The PDK used here is IHP SG13G2 with a modified .lib file: the timing, capacitance and power values were changed, while the .lef, .gds and wire RC files are unchanged. All results below are for the modified .lib, and differ from what the original PDK gives.

### config.mk
export PLATFORM = ihp-sg13g2
export DESIGN_NAME = multadd_sched
export DESIGN_NICKNAME = d
export VERILOG_FILES = /design/src/rtl/multadd_sched_pkg.sv /design/src/rtl/multadd_sched_rr_arb2.sv /design/src/rtl/multadd_sched.sv
export SDC_FILE = /design/constraint.sdc
export NUM_CORES = 1
export LEC_CHECK = 0
export BUFFER_PORTS_ARGS = -buffer_cell sg13g2_buf_2
export CAP_MARGIN = 15
export CORE_MARGIN = 30
export CORE_UTILIZATION = 49
export CTS_CLUSTER_DIAMETER = 50
export DETAILED_ROUTE_END_ITERATION = 12
export LIB_FILES = /design/modified/sg13g2_stdcell_typ_1p20V_25C.lib
export MAX_ROUTING_LAYER = Metal4
export PLACE_DENSITY = 0.87
export SYNTH_ARGS = -nofsm -noshare
export SYNTH_HDL_FRONTEND = slang
export SYNTH_SLANG_ARGS = --single-unit
export TNS_END_PERCENT = 10
### constraint.sdc
create_clock -name clk_i -period 2.1 [get_ports clk_i]
set_input_delay 0.315 -clock clk_i [delete_from_list [all_inputs] [get_ports clk_i]]
set_output_delay 0.315 -clock clk_i [all_outputs]
set_load 0.005 [all_outputs]
### src/rtl/multadd_sched_pkg.sv
// Shared types and constants for the two-requester multiply-add scheduler.
package multadd_sched_pkg;
  localparam int W     = 8;
  localparam int RES_W = 2 * W + 1;

  typedef enum logic [1:0] {ST_RUN, ST_DRAIN, ST_DONE} state_e;

  typedef logic req_id_t;

  typedef struct packed {
    logic    valid;
    req_id_t id;
  } tag_t;
endpackage

### src/rtl/multadd_sched_rr_arb2.sv
// Two-input round-robin arbiter; the pointer only rotates when both requesters contend.
module rr_arb2
  import multadd_sched_pkg::*;
(
  input  logic       clk_i,
  input  logic       rst_ni,
  input  logic       en_i,
  input  logic [1:0] req_i,
  output logic [1:0] gnt_o
);
  req_id_t ptr_q, ptr_d;

  always_comb begin
    gnt_o = 2'b00;
    ptr_d = ptr_q;
    if (en_i) begin
      if (req_i == 2'b11) begin
        gnt_o = ptr_q ? 2'b10 : 2'b01;
        ptr_d = ~ptr_q;
      end else begin
        // A lone requester wins regardless of the pointer and leaves it alone.
        gnt_o = req_i;
      end
    end
  end

  always_ff @(posedge clk_i or negedge rst_ni) begin
    if (!rst_ni) ptr_q <= 1'b0;
    else         ptr_q <= ptr_d;
  end
endmodule

### src/rtl/multadd_sched.sv
// Scheduler sharing one external A*B+C*D datapath between two requesters, with drain/flush FSM.
// Optional grant statistics are built when MULTADD_SCHED_STATS_EN is defined.
module multadd_sched
  import multadd_sched_pkg::*;
#(
  parameter int LAT   = 2,
  parameter int CNT_W = 16
) (
  input  logic             clk_i,
  input  logic             rst_ni,
  input  logic             en_i,
  input  logic             flush_i,
  input  logic [1:0]       req_valid_i,
  output logic [1:0]       req_ready_o,
  input  logic [4*W-1:0]   req0_ops_i,
  input  logic [4*W-1:0]   req1_ops_i,
  output logic             mac_issue_o,
  output logic [W-1:0]     mac_a_o,
  output logic [W-1:0]     mac_b_o,
  output logic [W-1:0]     mac_c_o,
  output logic [W-1:0]     mac_d_o,
  input  logic [RES_W-1:0] mac_result_i,
  output logic             res_valid_o,
  output logic             res_id_o,
  output logic [RES_W-1:0] res_data_o,
  output logic             flush_done_o,
  output logic             busy_o,
  output logic [CNT_W-1:0] stat_cnt0_o,
  output logic [CNT_W-1:0] stat_cnt1_o
);
  state_e          state_q;
  logic            flush_done_q;
  logic [1:0]      gnt;
  logic            hs;
  req_id_t         win_id;
  logic [4*W-1:0]  win_ops;
  logic            issue_q;
  logic [4*W-1:0]  ops_q;
  tag_t [LAT:0]    tag_q;
  logic            res_valid_q;
  req_id_t         res_id_q;
  logic [RES_W-1:0] res_data_q;
  logic            busy;

  rr_arb2 u_arb (
    .clk_i  (clk_i),
    .rst_ni (rst_ni),
    .en_i   (en_i && (state_q == ST_RUN)),
    .req_i  (req_valid_i),
    .gnt_o  (gnt)
  );

  assign req_ready_o = gnt;
  assign hs          = |gnt;
  assign win_id      = gnt[1];
  assign win_ops     = win_id ? req1_ops_i : req0_ops_i;

  always_ff @(posedge clk_i or negedge rst_ni) begin
    if (!rst_ni) begin
      issue_q <= 1'b0;
      ops_q   <= '0;
    end else begin
      issue_q <= hs;
      if (hs) ops_q <= win_ops;
    end
  end

  // tag_q[0] tracks the issue stage; tag_q[LAT] lines up with mac_result.
  always_ff @(posedge clk_i or negedge rst_ni) begin
    if (!rst_ni) tag_q <= '0;
    else         tag_q <= {tag_q[LAT-1:0], tag_t'{valid: hs, id: win_id}};
  end

  always_ff @(posedge clk_i or negedge rst_ni) begin
    if (!rst_ni) begin
      res_valid_q <= 1'b0;
      res_id_q    <= 1'b0;
      res_data_q  <= '0;
    end else begin
      res_valid_q <= tag_q[LAT].valid;
      if (tag_q[LAT].valid) begin
        res_id_q   <= tag_q[LAT].id;
        res_data_q <= mac_result_i;
      end
    end
  end

  always_comb begin
    busy = issue_q;
    for (int i = 0; i <= LAT; i++) busy = busy | tag_q[i].valid;
  end

  always_ff @(posedge clk_i or negedge rst_ni) begin
    if (!rst_ni) begin
      state_q      <= ST_RUN;
      flush_done_q <= 1'b0;
    end else begin
      case (state_q)
        ST_RUN: begin
          if (flush_i) state_q <= ST_DRAIN;
        end
        ST_DRAIN: begin
          if (!busy) begin
            state_q      <= ST_DONE;
            flush_done_q <= 1'b1;
          end
        end
        ST_DONE: begin
          if (!flush_i) begin
            state_q      <= ST_RUN;
            flush_done_q <= 1'b0;
          end
        end
        default: begin
          state_q      <= ST_RUN;
          flush_done_q <= 1'b0;
        end
      endcase
    end
  end

`ifdef MULTADD_SCHED_STATS_EN
  logic done_entry;
  assign done_entry = (state_q == ST_DRAIN) && !busy;

  for (genvar gi = 0; gi < 2; gi++) begin : g_cnt
    logic [CNT_W-1:0] cnt_q;
    always_ff @(posedge clk_i or negedge rst_ni) begin
      if (!rst_ni)                   cnt_q <= '0;
      else if (done_entry)           cnt_q <= '0;
      else if (gnt[gi] && !(&cnt_q)) cnt_q <= cnt_q + 1'b1;
    end
  end

  assign stat_cnt0_o = g_cnt[0].cnt_q;
  assign stat_cnt1_o = g_cnt[1].cnt_q;
`else
  assign stat_cnt0_o = '0;
  assign stat_cnt1_o = '0;
`endif

  assign mac_issue_o  = issue_q;
  assign {mac_a_o, mac_b_o, mac_c_o, mac_d_o} = ops_q;
  assign res_valid_o  = res_valid_q;
  assign res_id_o     = res_id_q;
  assign res_data_o   = res_data_q;
  assign flush_done_o = flush_done_q;
  assign busy_o       = busy;
endmodule

### ihp-sg13g2_excerpts/config.mk
# From ihp-sg13g2/config.mk (excerpt)
# A value set with ?= is a default, which the design's own settings replace.
export DONT_USE_CELLS += \
sg13g2_lgcp_1 \
sg13g2_sighold \
sg13g2_slgcp_1 \
sg13g2_dfrbp_2
export IO_PLACER_V ?= Metal2
export IO_PLACER_H ?= Metal3
export MIN_ROUTING_LAYER    ?= Metal2
export MAX_ROUTING_LAYER    ?= Metal5
### ihp-sg13g2_excerpts/tech.lef
# From ihp-sg13g2/lef/sg13g2_tech.lef (excerpt)
LAYER Metal2
  TYPE ROUTING ;
  DIRECTION VERTICAL ;
  PITCH 0.48 ;
  WIDTH 0.20 ;
END Metal2
LAYER Metal3
  TYPE ROUTING ;
  DIRECTION HORIZONTAL ;
  PITCH 0.42 ;
  WIDTH 0.20 ;
END Metal3
LAYER Metal4
  TYPE ROUTING ;
  DIRECTION VERTICAL ;
  PITCH 0.48 ;
  WIDTH 0.20 ;
END Metal4
LAYER Metal5
  TYPE ROUTING ;
  DIRECTION HORIZONTAL ;
  PITCH 0.42 ;
  WIDTH 0.20 ;
END Metal5
# From ihp-sg13g2/lef/sg13g2_stdcell.lef (excerpt)
SITE CoreSite
  CLASS CORE ;
  SIZE 0.48 BY 3.78 ;
END CoreSite
### ihp-sg13g2_excerpts/setRC.tcl
# From ihp-sg13g2/setRC.tcl (excerpt)
# Resistance in kohm and capacitance in pF, per um of wire. Final timing uses extracted values instead.
set_layer_rc -layer Metal2 -resistance 2.53519E-03 -capacitance 1.69121E-04
set_layer_rc -layer Metal3 -resistance 1.54329E-03 -capacitance 1.82832E-04
set_layer_rc -layer Metal4 -resistance 6.31424E-04 -capacitance 1.66454E-04
set_layer_rc -layer Metal5 -resistance 6.84051E-04 -capacitance 8.57431E-05
set_wire_rc -signal -resistance 2.07259E-03 -capacitance 1.73072E-04
set_wire_rc -clock -resistance 2.48603E-03 -capacitance 1.44812E-04
### ihp-sg13g2_excerpts/modified/cells.lib
/* modified .lib: these are not the original PDK's values */
/* Excerpt of the modified library that the flow read. It holds, for a selection of cell families,
   the type with the most total area after synthesis of the first run. It also covers part of the
   worst setup path after layout of the first run. Delay tables are given for some arcs of that
   path, cut to the rows and columns near its slews and loads. Further tables are examples, with
   their first few index points only. Everything else is left out. */
/* /design/modified/sg13g2_stdcell_typ_1p20V_25C.lib (modified) */
library (sg13g2_stdcell_typ_1p20V_25C) {
  delay_model : table_lookup;
  capacitive_load_unit (1,pf);
  leakage_power_unit : "1pW";
  time_unit : "1ns";
  voltage_unit : "1V";
  input_threshold_pct_fall : 50;
  input_threshold_pct_rise : 50;
  nom_voltage : 1.2;
  output_threshold_pct_fall : 50;
  output_threshold_pct_rise : 50;
  slew_lower_threshold_pct_fall : 20;
  slew_lower_threshold_pct_rise : 20;
  slew_upper_threshold_pct_fall : 80;
  slew_upper_threshold_pct_rise : 80;
  power_lut_template (POWER_7x7ds1) {
    variable_1 : input_transition_time;
    variable_2 : total_output_net_capacitance;
  }
  lu_table_template (TIMING_DELAY_7x7ds1) {
    variable_1 : input_net_transition;
    variable_2 : total_output_net_capacitance;
  }
  power_lut_template (passive_POWER_7x1ds1) {
    variable_1 : input_transition_time;
  }
  cell (sg13g2_a22oi_1) {
    area : 10.8486;
    cell_leakage_power : 218.018;
    pin (Y) {
      direction : "output";
      function : "!((A1*A2)+(B1*B2))";
      max_capacitance : 0.3;
      timing () {
        related_pin : "A1";
        timing_sense : negative_unate;
        timing_type : combinational;
        cell_rise (TIMING_DELAY_7x7ds1) {
          index_1 ("0.0186, 0.0966, 0.174");
          index_2 ("0.001, 0.0234");
          values ( \
            "0.0654311, 0.224515", \
            "0.0992539, 0.264816", \
            "0.119367, 0.298361" \
          );
        }
      }
    }
    pin (A1) {
      direction : "input";
      capacitance : 0.00245185;
      rise_capacitance : 0.00243365;
      fall_capacitance : 0.00247005;
    }
    pin (A2) {
      direction : "input";
      capacitance : 0.0024456;
      rise_capacitance : 0.00248618;
      fall_capacitance : 0.00240502;
    }
    pin (B1) {
      direction : "input";
      capacitance : 0.00239992;
      rise_capacitance : 0.00250829;
      fall_capacitance : 0.00229155;
    }
    pin (B2) {
      direction : "input";
      capacitance : 0.00238216;
      rise_capacitance : 0.00243224;
      fall_capacitance : 0.00233208;
    }
  }
  cell (sg13g2_and2_1) {
    area : 9.072;
    cell_leakage_power : 121.097;
    pin (X) {
      direction : "output";
      function : "(A*B)";
      max_capacitance : 0.3;
      timing () {
        related_pin : "A";
        timing_sense : positive_unate;
        timing_type : combinational;
        cell_rise (TIMING_DELAY_7x7ds1) {
          index_1 ("0.0186, 0.0966");
          index_2 ("0.001, 0.0234");
          values ( \
            "0.0583418, 0.118872", \
            "0.0866687, 0.148056" \
          );
        }
      }
    }
    pin (A) {
      direction : "input";
      capacitance : 0.00172894;
      rise_capacitance : 0.00173017;
      fall_capacitance : 0.0017277;
    }
    pin (B) {
      direction : "input";
      capacitance : 0.00172456;
      rise_capacitance : 0.00176086;
      fall_capacitance : 0.00168826;
    }
  }
  cell (sg13g2_buf_1) {
    area : 7.2576;
    cell_leakage_power : 154.444;
    pin (X) {
      direction : "output";
      function : "A";
      max_capacitance : 0.3;
      internal_power () {
        related_pin : "A";
        rise_power (POWER_7x7ds1) {
          index_1 ("0.0186, 0.0966, 0.174");
          index_2 ("0.001, 0.0234, 0.039");
          values ( \
            "0.00462868, 0.00496078, 0.00495225", \
            "0.00440887, 0.00468108, 0.00474329", \
            "0.00443964, 0.00463933, 0.00464631" \
          );
        }
      }
    }
    pin (A) {
      direction : "input";
      capacitance : 0.00169754;
      rise_capacitance : 0.00171955;
      fall_capacitance : 0.00167554;
    }
  }
  cell (sg13g2_buf_2) {
    area : 9.072;
    pin (X) {
      direction : "output";
      function : "A";
      max_capacitance : 0.6;
      timing () {
        related_pin : "A";
        timing_sense : positive_unate;
        timing_type : combinational;
        cell_fall (TIMING_DELAY_7x7ds1) {
          index_1 ("0.174, 0.3294, 0.6408");
          index_2 ("0.001, 0.0468");
          values ( \
            "0.11997, 0.184048", \
            "0.153286, 0.222074", \
            "0.198365, 0.275768" \
          );
        }
      }
    }
    pin (A) {
      direction : "input";
      capacitance : 0.00196444;
      rise_capacitance : 0.00199725;
      fall_capacitance : 0.00193164;
    }
  }
  cell (sg13g2_dfrbpq_1) {
    area : 48.9888;
    cell_leakage_power : 515.621;
    pin (Q) {
      direction : "output";
      function : "IQ";
      max_capacitance : 0.3;
      timing () {
        related_pin : "CLK";
        timing_sense : non_unate;
        timing_type : rising_edge;
        cell_rise (TIMING_DELAY_7x7ds1) {
          index_1 ("0.0186, 0.0966, 0.174");
          index_2 ("0.001, 0.0234");
          values ( \
            "0.228216, 0.323472", \
            "0.283069, 0.379165", \
            "0.320546, 0.416465" \
          );
        }
      }
    }
    pin (CLK) {
      direction : "input";
      capacitance : 0.00193878;
      rise_capacitance : 0.00207854;
      fall_capacitance : 0.00177571;
      internal_power () {
        rise_power (passive_POWER_7x1ds1) {
          index_1 ("0.0186, 0.0966");
          values ( \
            "0.00773276, 0.00746235" \
          );
        }
      }
    }
    pin (D) {
      direction : "input";
      capacitance : 0.000993734;
      rise_capacitance : 0.000986671;
      fall_capacitance : 0.0010008;
    }
    pin (RESET_B) {
      direction : "input";
      capacitance : 0.00356066;
      rise_capacitance : 0.00356761;
      fall_capacitance : 0.00355487;
    }
    ff (IQ,IQN) {
      clear : "RESET_B'";
      clocked_on : "CLK";
      next_state : "D";
    }
  }
  cell (sg13g2_inv_1) {
    area : 5.4432;
    cell_leakage_power : 64.8933;
    pin (Y) {
      direction : "output";
      function : "!(A)";
      max_capacitance : 0.3;
      timing () {
        related_pin : "A";
        timing_sense : negative_unate;
        timing_type : combinational;
        cell_rise (TIMING_DELAY_7x7ds1) {
          index_1 ("0.0186, 0.0966, 0.174");
          index_2 ("0.001, 0.0234, 0.039");
          values ( \
            "0.0215929, 0.0891417, 0.134544", \
            "0.0418251, 0.133748, 0.180959", \
            "0.0519323, 0.169082, 0.221799" \
          );
        }
      }
    }
    pin (A) {
      direction : "input";
      capacitance : 0.00266673;
      rise_capacitance : 0.00271486;
      fall_capacitance : 0.00261861;
    }
  }
  cell (sg13g2_mux2_1) {
    area : 18.144;
    cell_leakage_power : 241.412;
    pin (X) {
      direction : "output";
      function : "(!S*A0)+(S*A1)";
      max_capacitance : 0.3;
      timing () {
        related_pin : "A0";
        timing_sense : positive_unate;
        timing_type : combinational;
        cell_rise (TIMING_DELAY_7x7ds1) {
          index_1 ("0.0186, 0.0966");
          index_2 ("0.001, 0.0234");
          values ( \
            "0.0839835, 0.159055", \
            "0.121735, 0.19716" \
          );
        }
      }
      internal_power () {
        related_pin : "S";
        rise_power (POWER_7x7ds1) {
          index_1 ("0.0186, 0.0966, 0.174");
          index_2 ("0.001, 0.0234, 0.039");
          values ( \
            "0.00735218, 0.00766047, 0.00768274", \
            "0.0072782, 0.00757085, 0.00761816", \
            "0.00725293, 0.00748823, 0.00753813" \
          );
        }
      }
    }
    pin (A0) {
      direction : "input";
      capacitance : 0.00264152;
      rise_capacitance : 0.00268186;
      fall_capacitance : 0.00260118;
    }
    pin (A1) {
      direction : "input";
      capacitance : 0.00274038;
      rise_capacitance : 0.00278056;
      fall_capacitance : 0.0027002;
    }
    pin (S) {
      direction : "input";
      capacitance : 0.00479779;
      rise_capacitance : 0.00484176;
      fall_capacitance : 0.00475383;
    }
  }
  cell (sg13g2_nand2b_1) {
    area : 9.072;
    pin (Y) {
      direction : "output";
      function : "!(!A_N*B)";
      max_capacitance : 0.3;
      timing () {
        related_pin : "A_N";
        timing_sense : positive_unate;
        timing_type : combinational;
        cell_rise (TIMING_DELAY_7x7ds1) {
          index_1 ("0.0186, 0.0966, 0.174");
          index_2 ("0.001, 0.0234");
          values ( \
            "0.0880319, 0.198681", \
            "0.144395, 0.25601", \
            "0.179943, 0.292578" \
          );
        }
      }
    }
    pin (A_N) {
      direction : "input";
      capacitance : 0.00147984;
      rise_capacitance : 0.00149959;
      fall_capacitance : 0.00146009;
    }
    pin (B) {
      direction : "input";
      capacitance : 0.00199674;
      rise_capacitance : 0.00207485;
      fall_capacitance : 0.00191865;
    }
  }
  cell (sg13g2_nand3b_1) {
    area : 12.7008;
    cell_leakage_power : 212.548;
    pin (Y) {
      direction : "output";
      function : "!(!A_N*B*C)";
      max_capacitance : 0.3;
    }
    pin (A_N) {
      direction : "input";
      capacitance : 0.00146689;
      rise_capacitance : 0.00148666;
      fall_capacitance : 0.00144711;
    }
    pin (B) {
      direction : "input";
      capacitance : 0.00196224;
      rise_capacitance : 0.002032;
      fall_capacitance : 0.00189247;
    }
    pin (C) {
      direction : "input";
      capacitance : 0.00197329;
      rise_capacitance : 0.00205336;
      fall_capacitance : 0.00189323;
    }
  }
  cell (sg13g2_nand4_1) {
    area : 10.8864;
    pin (Y) {
      direction : "output";
      function : "!(A*B*C*D)";
      max_capacitance : 0.3;
      timing () {
        related_pin : "D";
        timing_sense : negative_unate;
        timing_type : combinational;
        cell_fall (TIMING_DELAY_7x7ds1) {
          index_1 ("0.0186, 0.0966");
          index_2 ("0.001, 0.0234");
          values ( \
            "0.140196, 0.440904", \
            "0.183862, 0.490075" \
          );
        }
      }
    }
    pin (A) {
      direction : "input";
      capacitance : 0.00189488;
      rise_capacitance : 0.00191563;
      fall_capacitance : 0.00187412;
    }
    pin (B) {
      direction : "input";
      capacitance : 0.00198682;
      rise_capacitance : 0.00205061;
      fall_capacitance : 0.00192304;
    }
    pin (C) {
      direction : "input";
      capacitance : 0.00199919;
      rise_capacitance : 0.00207136;
      fall_capacitance : 0.00192702;
    }
    pin (D) {
      direction : "input";
      capacitance : 0.00197956;
      rise_capacitance : 0.00206004;
      fall_capacitance : 0.0018991;
    }
  }
  cell (sg13g2_nor2_2) {
    area : 10.8864;
    cell_leakage_power : 250.45;
    pin (Y) {
      direction : "output";
      function : "!(A+B)";
      max_capacitance : 0.3;
      timing () {
        related_pin : "A";
        timing_sense : negative_unate;
        timing_type : combinational;
        cell_rise (TIMING_DELAY_7x7ds1) {
          index_1 ("0.0186, 0.0966, 0.174");
          index_2 ("0.001, 0.0234");
          values ( \
            "0.0425462, 0.114699", \
            "0.0677463, 0.14785", \
            "0.0805576, 0.173588" \
          );
        }
      }
    }
    pin (A) {
      direction : "input";
      capacitance : 0.00528102;
      rise_capacitance : 0.00523942;
      fall_capacitance : 0.00532263;
    }
    pin (B) {
      direction : "input";
      capacitance : 0.00509993;
      rise_capacitance : 0.00523352;
      fall_capacitance : 0.00496633;
    }
  }
  cell (sg13g2_o21ai_1) {
    area : 9.072;
    cell_leakage_power : 172.23;
    pin (Y) {
      direction : "output";
      function : "!((A1+A2)*B1)";
      max_capacitance : 0.3;
      timing () {
        related_pin : "A1";
        timing_sense : negative_unate;
        timing_type : combinational;
        cell_rise (TIMING_DELAY_7x7ds1) {
          index_1 ("0.0186, 0.0966");
          index_2 ("0.001, 0.0234");
          values ( \
            "0.103604, 0.346622", \
            "0.14779, 0.39685" \
          );
        }
      }
    }
    pin (A1) {
      direction : "input";
      capacitance : 0.00316926;
      rise_capacitance : 0.00325633;
      fall_capacitance : 0.00308218;
    }
    pin (A2) {
      direction : "input";
      capacitance : 0.00314016;
      rise_capacitance : 0.00331589;
      fall_capacitance : 0.00296444;
    }
    pin (B1) {
      direction : "input";
      capacitance : 0.00301705;
      rise_capacitance : 0.00310164;
      fall_capacitance : 0.00293246;
    }
  }
  cell (sg13g2_tielo) {
    area : 7.2576;
    cell_leakage_power : 48.5923;
    pin (L_LO) {
      direction : "output";
      function : "0";
    }
  }
  cell (sg13g2_xnor2_1) {
    area : 14.5152;
    cell_leakage_power : 185.029;
    pin (Y) {
      direction : "output";
      function : "!(A^B)";
      max_capacitance : 0.3;
      timing () {
        related_pin : "A";
        timing_sense : non_unate;
        timing_type : combinational;
        cell_rise (TIMING_DELAY_7x7ds1) {
          index_1 ("0.0186, 0.0966");
          index_2 ("0.001, 0.0234, 0.039");
          values ( \
            "0.0652753, 0.223698, 0.331616", \
            "0.0983254, 0.2623, 0.370655" \
          );
        }
      }
    }
    pin (A) {
      direction : "input";
      capacitance : 0.00522826;
      rise_capacitance : 0.00525913;
      fall_capacitance : 0.0051974;
    }
    pin (B) {
      direction : "input";
      capacitance : 0.00473213;
      rise_capacitance : 0.00475194;
      fall_capacitance : 0.00471232;
    }
  }
}
Results with the modified .lib:
# The excerpt's cells in the synthesized netlist of the first run
# synth_cells_by_type
cell_type,count,area_um2
dfrbpq_1,61,2988.3
mux2_1,79,1433.4
buf_1,37,268.5
o21ai_1,3,27.2
nand3b_1,2,25.4
inv_1,4,21.8
xnor2_1,1,14.5
nand4_1,1,10.9
nor2_2,1,10.9
a22oi_1,1,10.8
and2_1,1,9.1
buf_2,1,9.1
nand2b_1,1,9.1
tielo,1,7.3
other types (8),14,266.7
all cells,208,5112.9

# Slew, load and delay along the final worst setup path of the first run
# With extracted wires. A load is pins plus wire; the timer also models wire resistance, so a delay can differ from the table's value at that load.
# layout_launch
path_type,register to output
launch_clk_at_ns,0.2910
# layout_arcs
cell_type,arc,edge_in_out,wire_delay_in_ns,in_slew_ns,load_pF,arc_delay_ns
dfrbpq_1,CLK to Q,rise to rise,0.0000,0.0278,0.0117,0.2803
nand2b_1,A_N to Y,rise to rise,0.0000,0.0827,0.0029,0.1436
nand4_1,D to Y,rise to fall,0.0000,0.0478,0.0114,0.2976
buf_2,A to X,fall to fall,0.0001,0.2643,0.0290,0.1798
inv_1,A to Y,fall to rise,0.0004,0.0622,0.0036,0.0425
buf_2,A to X,rise to rise,0.0000,0.0327,0.0140,0.0818
# layout_path_end
arrival_time_ns,1.3176
required_ns,1.7850
setup_slack_ns,0.4674

Results with the modified .lib:
==> flow_summary.json, run 1 <==
{
  "status": "complete, but fails checks",
  "violations": "max-fanout violations",
  "report.final.slew_viol_count": 0,
  "num_antenna_cells": 0,
  "irDropWorstVdd_mv": 6.84,
  "drt_wl_total_mm": 13.3,
  "slowest_delay_ns": 0.30,
  "hold_class": "input pin to flip-flop",
  "clockBufferDepth": 2,
  "criticalPathCategory": "flip-flop to output pin",
  "final_cells": 386,
  "overflow": 0,
  "grt_pass1_wl_mm": 18.0,
  "required_ns": 1.78,
  "cts_setup_buffers": 0,
  "setup-tns-final_ns": 0,
  "slew_headroom_pct": 89.5,
  "rsz0062_at_grt": "false",
  "yosysMostFrequentCell": "mux2_1",
  "cts_root_buf": "buf_4",
  "synth_warnings": 1,
  "crit_slowest_cell": "nand4_1",
  "ant_nets": 0,
  "hpwl_mm": 11.5,
  "wl_metal3_mm": 6.02,
  "dieArea_sq_mm": 0.0263,
  "ys_top_cells_by_count": "79 x mux2_1, 61 x dfrbpq_1, 37 x buf_1",
  "p_comb_share_pct": 28.1,
  "place_inst": 366,
  "power_frac_seq_pct": 50.7,
  "post-route-util_pct": 68.1,
  "period_share_pct": 77.7,
  "cpMostUsedCell": "buf_2",
  "yosysTopAreaCell": "dfrbpq_1",
  "synth_top_area_share_pct": 58.4,
  "drt_iter0_markers": 111,
  "dr.pass1.iters": 4,
  "drc": 0,
  "synth_area_per_cell_sq_um": 24.6,
  "ys_seq_area_share_pct": 58.4,
  "fp.dieH_um": 162,
  "core_area_sq_mm": 0.0100,
  "gp_congestion": 0.769,
  "hold_viol": 0,
  "fin_worst_skew_ns": 0.00263,
  "drt-metal2-wl_mm": 7.22,
  "arrival_ns": 1.32,
  "use_metal2_pct": 16.6,
  "insertion_delay_ns": 0.29,
  "grtUsageTotal_pct": 9.33,
  "rows": 26,
  "cts_inserted_buffers": 17,
  "cts_hold_buf": 0,
  "die_x_um": 162,
  "cts_tree": "built",
  "p_clk_share_pct": 21.2,
  "grt_max_degree": 17,
  "critPathBufInv": 3,
  "gr-usage-metal4_pct": 0,
  "switching_share_pct": 24.2,
  "cts_repair_resize_count": 0,
  "switchingPower_uw": 851,
  "metal3_usage_pct": 10.9,
  "ys.flop_type": "dfrbpq_1",
  "tightest_slew_ns": 0.264,
  "num_tap_cells": 0,
  "hold_slack_ns": 0.244,
  "ys_types": 22,
  "htree_levels": 4,
  "setup_violations": 0,
  "fillers": 448,
  "path_clk_slew_ns": 0.03,
  "ys_ff_latch": 61,
  "drv_fanout": 1,
  "start_kind": "flip-flop",
  "intPower_uw": 2670,
  "syn_to_final_growth_pct": 33.3,
  "crit_family": "simple AND/OR/NAND/NOR gates",
  "routedWlPerCell_um": 34.5,
  "synth_area_leaders": "dfrbpq_1 58%, mux2_1 28%, buf_1 5.3%",
  "pin_count": 175,
  "setup.worst_path.end_class": "output pin",
  "wl_metal4_um": 78,
  "clkSinkCount": 61,
  "final_nets": 472,
  "synthCells": 208,
  "cp_max_fo": 6,
  "vias": 1954,
  "maxCapViolCount": 0,
  "crit_chain": "nand2b_1 -> nand4_1 -> buf_2 -> inv_1 -> buf_2",
  "max_freq_ghz": 0.613,
  "syn_area_sq_mm": 0.00511,
  "grt_pass1_vias": 2216,
  "port_buffers": 142,
  "initial_core_util_pct": 51.1,
  "drive_gt1_share_pct": 43.3,
  "p_leak_uw": 0.247,
  "via_per_inst": 5.06,
  "grt_busiest_layer": "Metal2",
  "antenna_found_initial": 0,
  "power_density_mw_per_mm2": 517,
  "period_needed_ns": 1.63
}
## path summary, 6_finish.rpt
check | start | end | slack (ns) | depth (start not counted)
worst min register to register | tag_q[0]$_DFF_PN0_ | tag_q[2]$_DFF_PN0_ | 0.28 | 0
min in group asynchronous | rst_ni | res_data_o[13]$_DFFE_PN0P_ | 0.30 | 1
max in group asynchronous | rst_ni | ops_q[3]$_DFFE_PN0P_ | 1.20 | 4
worst min-delay path | mac_result_i[7] | res_data_o[7]$_DFFE_PN0P_ | 0.24 | 2
worst max-delay path | u_arb.ptr_q$_DFFE_PN0P_ | req_ready_o[1] | 0.47 | 5
worst max register to register | u_arb.ptr_q$_DFFE_PN0P_ | ops_q[31]$_DFFE_PN0P_ | 0.56 | 6
## final cells by class
cell class | count | area, sq um | share of cell area [%]
Tie cell | 32 | 232 | 3.41
Inverter | 4 | 21.8 | 0.319
Multi-Input combinational cell | 100 | 1670 | 24.5
Timing Repair Buffer | 169 | 1490 | 21.8
Clock buffer | 20 | 419 | 6.15
Sequential cell | 61 | 2990 | 43.8
## power by group through the flow
stage	combinational (uW)	clock, uW	sequential [uW]
5_1_grt	1080	807	1830
2_1_floorplan	475	0	1780
6_report	989	745	1790
3_5_place_dp	999	0	1800
4_1_cts	1010	757	1790
3_3_place_gp	983	0	1780
## sequential cells by signal, summed over array words and instances, names as in the netlist
signal,flops
ops_q,32
res_data_o,17
tag_q,6
state_q,2
flush_done_o,1
res_id_o,1
res_valid_o,1
u_arb.ptr_q,1
## placed cells by master, fill, tap and decap left out, drive strengths merged
| cell type | instances |
|---|---|
| a21oi | 1 |
| mux2 | 82 |
| nor2 | 2 |
| and2 | 1 |
| buf | 189 |
| nand3 | 1 |
| nand2 | 3 |
| nand2b | 1 |
| xnor2 | 1 |
| nand3b | 2 |
| nand4 | 1 |
| tielo | 32 |
| nor3 | 1 |
| inv | 4 |
| o21ai | 3 |
| dfrbpq | 61 |
| a22oi | 1 |
## metal layers
layer | part of all wire (%) | vias up
Metal5 | 0 | -
Metal4 | 0.59 | 0
Metal3 | 45 | 9
Metal2 | 54 | 880
Metal1 | - | 1065
## logic make-up after synthesis
family                    synth area share [%]
muxes                                     29.2
DFF                                       58.4
buffers and inverters                     8.80
and+or+nand+nor                           2.20
AOI/OAI and AO/OA                        0.922
xor gates and xnor gates                 0.284
other                                    0.142
## metrics by stage
step                      cell area (sq um)  setup slack (ns)  total power, uW
after global routing                   6810             0.304             3720
after global placement                 6400             0.507             2760
after detailed placement               6400             0.506             2800
final                                  6810             0.467             3520
after floorplan                        5340             0.899             2260
after CTS                              6810             0.436             3560
Note: power is estimated with default switching activity, not from simulation.
==> run 2: changes to the inputs <==
--- a/config.mk
+++ b/config.mk
@@ -5,15 +5,16 @@
 export SDC_FILE = /design/constraint.sdc
 export NUM_CORES = 1
 export LEC_CHECK = 0
+export ABC_AREA = 1
 export BUFFER_PORTS_ARGS = -buffer_cell sg13g2_buf_2
 export CAP_MARGIN = 15
 export CORE_MARGIN = 30
-export CORE_UTILIZATION = 49
+export CORE_UTILIZATION = 47
 export CTS_CLUSTER_DIAMETER = 50
 export DETAILED_ROUTE_END_ITERATION = 12
 export LIB_FILES = /design/modified/sg13g2_stdcell_typ_1p20V_25C.lib
 export MAX_ROUTING_LAYER = Metal4
-export PLACE_DENSITY = 0.87
+export PLACE_DENSITY = 0.82
 export SYNTH_ARGS = -nofsm -noshare
 export SYNTH_HDL_FRONTEND = slang
 export SYNTH_SLANG_ARGS = --single-unit
==> constraint.sdc (replaced) <==
create_clock -name clk_i -period 1.7 [get_ports clk_i]
set_input_delay 0.255 -clock clk_i [delete_from_list [all_inputs] [get_ports clk_i]]
set_output_delay 0.255 -clock clk_i [all_outputs]
set_load 0.005 [all_outputs]
Results with the modified .lib:
==> run 2 against run 1 <==
  * The flow still finishes with violations (max-fanout violations)
  * Die area grew 7.1%
  * Final cell count grew 40%
  * Combinational power increased by 46%
  * Synthesized cell count increased by 69%
  * Routed wire length rose by 14%
  * Critical path depth is 1 higher
  * First-iteration DRC count rose by 26%
  * Critical path type unchanged
==> flow_summary.json, run 2 <==
{
  "dr.pass1.iters": 4,
  "hp-start": "mac_result_i[1]",
  "cp_max_fo": 8,
  "arrival_ns": 1.29,
  "initial_core_util_pct": 48.0,
  "slowest_delay_ns": 0.28,
  "tightest_slew_ns": 0.178,
  "status": "complete, but fails checks",
  "crit-reg2reg-capture": "ops_q[18]$_DFFE_PN0P_",
  "drt_iter0_markers": 140,
  "ys_seq_area_share_pct": 54.7,
  "cts_setup_buffers": 0,
  "report.final.slew_viol_count": 0,
  "antenna_found_initial": 0,
  "crit_slowest_cell": "dfrbpq_1",
  "syn_area_sq_mm": 0.00546,
  "p_comb_share_pct": 31.8,
  "grt_pass1_wl_mm": 22.1,
  "synth_area_per_cell_sq_um": 15.5,
  "crit_family": "buffers and inverters",
  "power_density_mw_per_mm2": 615,
  "ys.flop_type": "dfrbpq_1",
  "required_ns": 1.44,
  "hpwl_mm": 13.1,
  "holdPathEnd": "res_data_o[1]$_DFFE_PN0P_",
  "ant_nets": 0,
  "fp.dieH_um": 168,
  "port_buffers": 142,
  "overflow": 0,
  "switchingPower_uw": 1260,
  "via_per_inst": 5.06,
  "layout_commonest_cell": "buf_2",
  "holdPathStages": 2,
  "synthCells": 352,
  "rows": 28,
  "dieArea_sq_mm": 0.0282,
  "final_nets": 625,
  "routedWlPerCell_um": 28.3,
  "p_clk_share_pct": 20.2,
  "yosysTopAreaCell": "dfrbpq_1",
  "yosysMostFrequentCell": "nor2_1",
  "largest_register_ffs": 32,
  "period_needed_ns": 1.55,
  "cts_hold_buf": 0,
  "hold_slack_ns": 0.182,
  "drt-metal2-wl_mm": 7.36,
  "power.total_uw": 4510,
  "cts_tree": "built",
  "clkSinkCount": 61,
  "grt_pass1_vias": 3051,
  "htree_levels": 4,
  "drt_wl_total_mm": 15.3,
  "clockBufferDepth": 2,
  "num_antenna_cells": 0,
  "grt_max_degree": 17,
  "mostFrequentLayoutCells": "148 x buf_2, 132 x nor2_1, 66 x nor3_1",
  "rsz0062_at_grt": "false",
  "fillers": 620,
  "die_x_um": 168,
  "cts_inserted_buffers": 17,
  "power_frac_seq_pct": 47.9,
  "grtUsageTotal_pct": 10.1,
  "synth_top_area_share_pct": 54.7,
  "ys_ff_latch": 61,
  "syn_to_final_growth_pct": 34.3,
  "fin_worst_skew_ns": 0.00194,
  "start_kind": "flip-flop",
  "setup-tns-final_ns": 0,
  "drive_gt1_share_pct": 31.5,
  "maxCapViolCount": 0,
  "synth_area_leaders": "dfrbpq_1 55%, nor2_1 18%, nor3_1 11%",
  "setup.worst_path.end_class": "output pin",
  "period_share_pct": 91.0,
  "drv_fanout": 1,
  "gp_congestion": 0.745,
  "pin_count": 175,
  "post-route-util_pct": 64.5,
  "setup_violations": 0,
  "core_area_sq_mm": 0.0114,
  "rr_startpoint": "u_arb.ptr_q$_DFFE_PN0P_",
  "hold_class": "input pin to flip-flop",
  "path_clk_slew_ns": 0.03,
  "cts_root_buf": "buf_4",
  "ys_types": 16,
  "vias": 2729,
  "switching_share_pct": 28.0,
  "insertion_delay_ns": 0.29,
  "violations": "max-fanout violations",
  "synth_warnings": 1,
  "wl_metal3_mm": 7.81,
  "cts_repair_resize_count": 0,
  "multi_input_area_sq_mm": 0.00200,
  "p_leak_uw": 0.289,
  "slew_headroom_pct": 92.9,
  "drc": 0,
  "top_register": "ops_q",
  "critPathBufInv": 3,
  "ys_top_cells_by_count": "132 x nor2_1, 66 x nor3_1, 61 x dfrbpq_1",
  "r2r_cells": 10,
  "r2r_setup_slack_ns": 0.34,
  "num_tap_cells": 0,
  "intPower_uw": 3250,
  "wl_metal4_um": 90,
  "seqCellArea_sq_mm": 0.00299,
  "criticalPathCategory": "flip-flop to output pin",
  "irDropWorstVdd_mv": 5.18,
  "crit_chain": "nor2_2 -> nand2_2 -> nor2_2 -> buf_1 -> buf_2 -> buf_2",
  "max_freq_ghz": 0.647,
  "hold_viol": 0
}
## run 2: power by group through the flow
stage | Sequential [uW] | Combinational (uW) | Clock (uW)
CTS | 2170 | 1460 | 929
floorplan | 2160 | 686 | 0
detailed placement | 2180 | 1450 | 0
global route | 2210 | 1620 | 984
finish | 2160 | 1440 | 913
global placement | 2150 | 1420 | 0
## run 2: worst max-delay path by stage
stage               slack (ns)                   start                    end  cells past startpoint
floorplan                 0.54  state_q[1]$_DFFE_PN0P_  ops_q[10]$_DFFE_PN0P_                     10
global placement          0.28          req_valid_i[1]  ops_q[21]$_DFFE_PN0P_                     11
detailed placement        0.25          req_valid_i[1]  ops_q[21]$_DFFE_PN0P_                     11
CTS                       0.03  state_q[1]$_DFFE_PN0P_         req_ready_o[1]                      6
global route              0.05  state_q[1]$_DFFE_PN0P_         req_ready_o[1]                      6
finish                    0.15  state_q[1]$_DFFE_PN0P_         req_ready_o[1]                      6
## run 2: per-stage QoR
stage               instance area [sq um]  setup WS [ns]  cells
finish                               7340          0.154    539
global route                         7340         0.0464    539
CTS                                  7330         0.0285    539
detailed placement                   6910          0.252    519
global placement                     6910          0.277    519
floorplan                            5690          0.536    383
## run 2: layout make-up
class | count | area share (%)
Timing Repair Buffer | 190 | 22.4
Inverter | 9 | 0.668
Multi-Input combinational cell | 227 | 27.3
Sequential cell | 61 | 40.7
Tie cell | 32 | 3.17
Clock buffer | 20 | 5.71
## run 2: logic make-up after synthesis
kind of cell              synth area share (%)
DFF                                       54.7
and+or+nand+nor                           30.0
other                                    0.133
buffers and inverters                     8.54
muxes                                     5.98
xor gates and xnor gates                 0.266
AOI/OAI and AO/OA                        0.397
## run 2: routing by layer
metal	GRT usage (%)	part of all wire (%)	vias to the layer above
Metal1	-	-	1489
Metal2	15.8	48	1213
Metal3	13.5	51	27
Metal4	0	0.59	0
Metal5	-	0	-
